`config.mk`:
```
export PLATFORM = ihp-sg13g2
export DESIGN_NAME = ps2_kbmat
export DESIGN_NICKNAME = d
export VERILOG_FILES = /design/src/rtl/ps2_kbmat.sv
export SDC_FILE = /design/constraint.sdc
export NUM_CORES = 1
export LEC_CHECK = 0
export BUFFER_PORTS_ARGS = -buffer_cell sg13g2_buf_2
export CORE_MARGIN = 20
export CORE_UTILIZATION = 38
export CTS_CLUSTER_SIZE = 6
export DETAILED_ROUTE_END_ITERATION = 8
export HOLD_SLACK_MARGIN = 0.03
export PLACE_DENSITY_LB_ADDON = 0.15
export SLEW_MARGIN = 0
export SYNTH_ARGS = -nofsm -noshare
export SYNTH_HDL_FRONTEND = slang
export SYNTH_SLANG_ARGS = --single-unit
```
`constraint.sdc`:
```
create_clock -name mck -period 2.2 [get_ports mck]
set_input_delay 0.66 -clock mck [delete_from_list [all_inputs] [get_ports mck]]
set_output_delay 0.66 -clock mck [all_outputs]
set_load 0.01 [all_outputs]
```
`src/rtl/ps2_kbmat.sv`:
```
// ps2_kbmat: PS/2 keyboard receiver that maintains the 64-bit pressed-key matrix.
// Scan codes go out to an external keymap; the returned index is applied as make or break.
module ps2_kbmat #(
    parameter int unsigned FILT    = 8,
    parameter int unsigned TIMEOUT = 19660
) (
    input  logic        mck,
    input  logic        rin_n,
    input  logic        ps2_clk,
    input  logic        ps2_dat,
    output logic [7:0]  kb_code,
    output logic        kb_ext,
    input  logic [5:0]  km_idx,
    input  logic        km_vld,
    output logic [63:0] kbmat,
    output logic        kb_evt,
    output logic        kb_err
);

    localparam int unsigned FILT_W = (FILT > 1) ? $clog2(FILT) : 1;
    localparam int unsigned TO_W   = (TIMEOUT > 1) ? $clog2(TIMEOUT) : 1;

    typedef enum logic [2:0] {
        S_IDLE, S_DATA, S_PARITY, S_STOP, S_DECODE, S_LOOKUP
    } state_e;

    state_e state_q, state_d;

    logic              clk_s1_q, clk_s2_q, dat_s1_q, dat_s2_q;
    logic              filt_clk_q, filt_clk_d;
    logic [FILT_W-1:0] flt_cnt_q, flt_cnt_d;
    logic [TO_W-1:0]   to_cnt_q, to_cnt_d;
    logic [7:0]        shreg_q, shreg_d;
    logic [2:0]        bit_cnt_q, bit_cnt_d;
    logic              par_q, par_d;
    logic              ext_q, ext_d, brk_q, brk_d;
    logic [7:0]        kb_code_q, kb_code_d;
    logic              kb_ext_q, kb_ext_d;
    logic [63:0]       kbmat_q, kbmat_d;
    logic              evt_q, evt_d, err_q, err_d;

    logic strobe_c, busy_c, timeout_c, frame_ok_c;

    // Two-flop synchronisers for the asynchronous PS/2 lines (idle high).
    always_ff @(posedge mck or negedge rin_n) begin
        if (!rin_n) begin
            clk_s1_q <= 1'b1;
            clk_s2_q <= 1'b1;
            dat_s1_q <= 1'b1;
            dat_s2_q <= 1'b1;
        end else begin
            clk_s1_q <= ps2_clk;
            clk_s2_q <= clk_s1_q;
            dat_s1_q <= ps2_dat;
            dat_s2_q <= dat_s1_q;
        end
    end

    // Glitch filter: the filtered clock follows only after FILT consecutive differing samples.
    always_comb begin
        filt_clk_d = filt_clk_q;
        flt_cnt_d  = '0;
        if (clk_s2_q != filt_clk_q) begin
            if (flt_cnt_q == FILT_W'(FILT - 1)) begin
                filt_clk_d = clk_s2_q;
            end else begin
                flt_cnt_d = flt_cnt_q + FILT_W'(1);
            end
        end
    end

    assign strobe_c   = filt_clk_q & ~filt_clk_d;
    assign busy_c     = (state_q == S_DATA) || (state_q == S_PARITY) || (state_q == S_STOP);
    assign timeout_c  = busy_c && !strobe_c && (to_cnt_q == TO_W'(TIMEOUT - 1));
    assign frame_ok_c = dat_s2_q & (^{shreg_q, par_q});

    // State register.
    always_ff @(posedge mck or negedge rin_n) begin
        if (!rin_n) state_q <= S_IDLE;
        else        state_q <= state_d;
    end

    // Next-state logic.
    always_comb begin
        state_d = state_q;
        unique case (state_q)
            S_IDLE:   if (strobe_c && !dat_s2_q) state_d = S_DATA;
            S_DATA: begin
                if (timeout_c)                              state_d = S_IDLE;
                else if (strobe_c && bit_cnt_q == 3'd7)     state_d = S_PARITY;
            end
            S_PARITY: begin
                if (timeout_c)     state_d = S_IDLE;
                else if (strobe_c) state_d = S_STOP;
            end
            S_STOP: begin
                if (timeout_c)     state_d = S_IDLE;
                else if (strobe_c) state_d = frame_ok_c ? S_DECODE : S_IDLE;
            end
            S_DECODE: begin
                case (shreg_q)
                    8'hE0, 8'hF0, 8'hE1, 8'hAA: state_d = S_IDLE;
                    default:                    state_d = S_LOOKUP;
                endcase
            end
            S_LOOKUP: state_d = S_IDLE;
            default:  state_d = S_IDLE;
        endcase
    end

    // Datapath/output next values: shifting, flags, matrix update, pulses, timeout count.
    always_comb begin
        shreg_d   = shreg_q;
        bit_cnt_d = bit_cnt_q;
        par_d     = par_q;
        ext_d     = ext_q;
        brk_d     = brk_q;
        kb_code_d = kb_code_q;
        kb_ext_d  = kb_ext_q;
        kbmat_d   = kbmat_q;
        evt_d     = 1'b0;
        err_d     = 1'b0;
        to_cnt_d  = '0;
        if (busy_c && !strobe_c) to_cnt_d = to_cnt_q + TO_W'(1);

        unique case (state_q)
            S_IDLE: if (strobe_c && !dat_s2_q) bit_cnt_d = 3'd0;
            S_DATA, S_PARITY, S_STOP: begin
                if (timeout_c) begin
                    err_d = 1'b1;
                    ext_d = 1'b0;
                    brk_d = 1'b0;
                end else if (strobe_c) begin
                    if (state_q == S_DATA) begin
                        shreg_d   = {dat_s2_q, shreg_q[7:1]};
                        bit_cnt_d = bit_cnt_q + 3'd1;
                    end else if (state_q == S_PARITY) begin
                        par_d = dat_s2_q;
                    end else if (!frame_ok_c) begin
                        err_d = 1'b1;
                        ext_d = 1'b0;
                        brk_d = 1'b0;
                    end
                end
            end
            S_DECODE: begin
                case (shreg_q)
                    8'hE0: ext_d = 1'b1;
                    8'hF0: brk_d = 1'b1;
                    8'hE1, 8'hAA: begin
                        ext_d = 1'b0;
                        brk_d = 1'b0;
                    end
                    default: begin
                        kb_code_d = shreg_q;
                        kb_ext_d  = ext_q;
                    end
                endcase
            end
            S_LOOKUP: begin
                if (km_vld && (kbmat_q[km_idx] != ~brk_q)) begin
                    kbmat_d[km_idx] = ~brk_q;
                    evt_d           = 1'b1;
                end
                ext_d = 1'b0;
                brk_d = 1'b0;
            end
            default: ;
        endcase
    end

    // Datapath registers.
    always_ff @(posedge mck or negedge rin_n) begin
        if (!rin_n) begin
            filt_clk_q <= 1'b1;
            flt_cnt_q  <= '0;
            to_cnt_q   <= '0;
            shreg_q    <= '0;
            bit_cnt_q  <= '0;
            par_q      <= 1'b0;
            ext_q      <= 1'b0;
            brk_q      <= 1'b0;
            kb_code_q  <= '0;
            kb_ext_q   <= 1'b0;
            kbmat_q    <= '0;
            evt_q      <= 1'b0;
            err_q      <= 1'b0;
        end else begin
            filt_clk_q <= filt_clk_d;
            flt_cnt_q  <= flt_cnt_d;
            to_cnt_q   <= to_cnt_d;
            shreg_q    <= shreg_d;
            bit_cnt_q  <= bit_cnt_d;
            par_q      <= par_d;
            ext_q      <= ext_d;
            brk_q      <= brk_d;
            kb_code_q  <= kb_code_d;
            kb_ext_q   <= kb_ext_d;
            kbmat_q    <= kbmat_d;
            evt_q      <= evt_d;
            err_q      <= err_d;
        end
    end

    assign kb_code = kb_code_q;
    assign kb_ext  = kb_ext_q;
    assign kbmat   = kbmat_q;
    assign kb_evt  = evt_q;
    assign kb_err  = err_q;

endmodule

```
==> summary.md <==
| Metric | Value |
|---|---|
| Min-Delay Path Class | `reg2reg` |
| Switching Power | `1.141 mW` |
| Postcts setup bufs | `0` |
| Combinational fraction of design power | `0.064` |
| Hold_buf cts | `0` |
| H-tree levels | `5` |
| Most common cell after layout, fill and taps aside | `dfrbpq_1` |
| CTS root buf | `buf_8` |
| Max-fanout violation count | `1` |
| Tapcells | `0` |
| Syn Area/Cell | `16.75 µm²` |
| P&R area growth vs syn | `17.74%` |
| Worst-margin pin slew | `0.3502 ns` |
| Req. time, crit path | `2.43 ns` |
| Die width | `218.6 µm` |
| GR Util All Layers | `0.07922` |
| Synthesized cell area | `12,130 µm²` |
| Fin nets | `912` |
| Initial core utilization | `0.3917` |
| Startpoint Class | `input port` |
| CP Max Fanout | `8` |
| Final Hold Fails | `0` |
| Layout cell share with drive strength beyond 1 | `0.2061` |
| Skew-Pair Late Insertion Delay | `0.37 ns` |
| Die Y | `218.6 µm` |
| GPL Wtd Cong | `0.5141` |
| DRC Markers | `0` |
| Routed vias/inst | `6.487` |
| Number of cell rows | `46` |
| ANT nets after route | `0` |
| Most frequent cells in the layout | `115 x dfrbpq_1, 103 x buf_2, 98 x inv_1, 92 x o21ai_1, 77 x nand3_1` |
| Ant. Diodes | `0` |
| Internal power | `5.165 mW` |
| DR pass1 iterations | `4` |
| RSZ-0062 raised after global routing | `no` |
| Worst rel slew slack | `0.8603` |
| Register area share after synthesis | `0.4646` |
| PortBufs | `85` |
| Final worst path period need | `2.022 ns` |
| Inserted Clock Buffers | `49` |
| Core ar. | `30,960 µm²` |
| PwrDens | `441.7 nW/µm²` |
| Fin crit share | `0.9193` |
| CTS tree | `built` |
| Final Slew Violations | `0` |
| Final core utilization | `0.4612` |
| Worst-path clk slew | `0.02 ns` |
| Final setup violation count | `0` |
| Flops & latches, synth | `115` |
| Worst EP arrival | `2.25 ns` |
| Detailed-route via count | `5,916` |
| Peak supply drop | `5.671 mV` |
| Clk pwr share | `0.479` |
| Clock buffer depth | `3` |
| Max Cap Viol | `0` |
| Main synth FF type | `dfrbpq_1` |
| Fmax achieved | `494.5 MHz` |
| Kind of critical path | `in2reg` |
| Top Ports | `86` |
| # resized after CTS | `0` |
| Leakage power | `1138 nW` |
| Initial drt markers | `415` |
| Final worst slack | `0.1776 ns` |
| GRT overflow | `0` |
| Netlist cell types | `39` |
| Syn_nets | `735` |
| Sw frac | `0.1808` |
| HPWL after DPL | `21.02 mm` |
| Post-Syn Instances | `724` |
| Skew final | `0.008111 ns` |
| Final WL | `28.31 mm` |
| Dpl ws | `-0.1878 ns` |
| Violated checks | `max-fanout violations` |
| Syn. warnings | `1` |
| DR WL/cell | `31.04 µm` |
| First-pass GRT wire length | `43.23 mm` |
| CTS Sinks | `115` |
| Initial antenna violation count | `0` |
| Seq pwr share | `0.457` |
| Vias in the first global route | `5,908` |
| Die ar. | `47,810 µm²` |
| Pin count of the biggest net entering global routing | `17` |
| Critical path capture point type | `flop` |
| Status | `complete, but fails checks` |
| Hold Slack | `0.1901 ns` |
-- synthesized netlist by cell type (7+ instances only) --
library cell / instances / area, µm²
a21oi_1: 10 / 90.72
a22oi_1: 73 / 791.9
and2_1: 12 / 108.9
buf_1: 23 / 166.9
buf_16: 8 / 362.9
buf_8: 21 / 495.3
dfrbpq_1: 115 / 5634
inv_1: 85 / 462.7
mux2_1: 13 / 235.9
mux4_1: 8 / 304.8
nand2_1: 37 / 268.5
nand2_2: 7 / 76.20
nand2b_1: 13 / 117.9
nand3_1: 77 / 698.5
nor2_1: 34 / 246.8
nor2b_1: 10 / 90.72
o21ai_1: 92 / 834.6
xnor2_1: 19 / 275.8
xor2_1: 7 / 101.6
-- final timing paths --
kind                       startpoint          to  slack [ns]  depth (start not counted)
max                         km_idx[0]   kbmat[41]        0.18                         11
min                          dat_s1_q    dat_s2_q        0.19                          0
max reg2reg                 kbmat[39]   kbmat[41]        0.50                          9
min reg2reg                  dat_s1_q    dat_s2_q        0.19                          0
max in group asynchronous       rin_n   kbmat[31]        1.09                          3
min in group asynchronous       rin_n  kb_code[3]        0.56                          1
-- per-stage QoR --
step / std cells / total power, mW / area [µm²] / setup TNS (ns)
floorplan: 724 / 3.235 / 12130 / 0
global placement: 850 / 3.289 / 12700 / -6.348
detailed placement: 850 / 3.304 / 12700 / -7.517
CTS: 912 / 6.328 / 14280 / 0
global route: 912 / 6.506 / 14280 / 0
finish: 912 / 6.307 / 14280 / 0
-- power by group through the flow --
stage	registers (mW)	clock network [mW]	logic [mW]
2_1_floorplan	2.88	0	0.355
3_3_place_gp	2.90	0	0.392
3_5_place_dp	2.90	0	0.405
4_1_cts	2.88	3.04	0.404
5_1_grt	2.89	3.17	0.444
6_report	2.88	3.02	0.406
-- area by class of cell --
class | instances | area, µm²
clock buffers | 49 | 1504
clock inverters | 13 | 70.76
multi-input cells | 462 | 4890
fillers | 1841 | 16690
inverters | 86 | 469.9
repair buffers | 187 | 1711
flip-flops and latches | 115 | 5634
-- state kept, by name, summed over array words and instances (netlist names), 3 cells and up --
register	cells
kb_code	8
shreg_q	8
to_cnt_q	15
state_q	3
flt_cnt_q	3
bit_cnt_q	3
kbmat	64
-- per-layer routing --
layer	GRT usage	vias to the layer above	wire length (µm)
Metal1	-	2970	-
Metal2	0.1969	2763	14530
Metal3	0.1256	179	12530
Metal4	0.002486	4	1218
Metal5	0	-	32
-- logic make-up (layout without fill, tap and decap cells) --
group           count (synthesis)  count (layout)  share of synthesized area
buf+inv                       147             335                     0.1323
simple gates                  229             229                     0.1709
mux                            26              26                    0.05282
flops                         115             115                     0.4646
xor+xnor                       26              26                    0.03113
compound gates                181             181                     0.1482
-- critical path, cell delays in order --
cell and delay [ns]:
buf_2 0.16, buf_1 0.20, mux4_1 0.18, mux2_2 0.14, nand2_1 0.06, and4_1 0.17, and4_1 0.20, buf_4 0.14
buf_1 0.12, nand3_1 0.10, a22oi_1 0.12
Note: power is estimated with default switching activity, not from simulation.
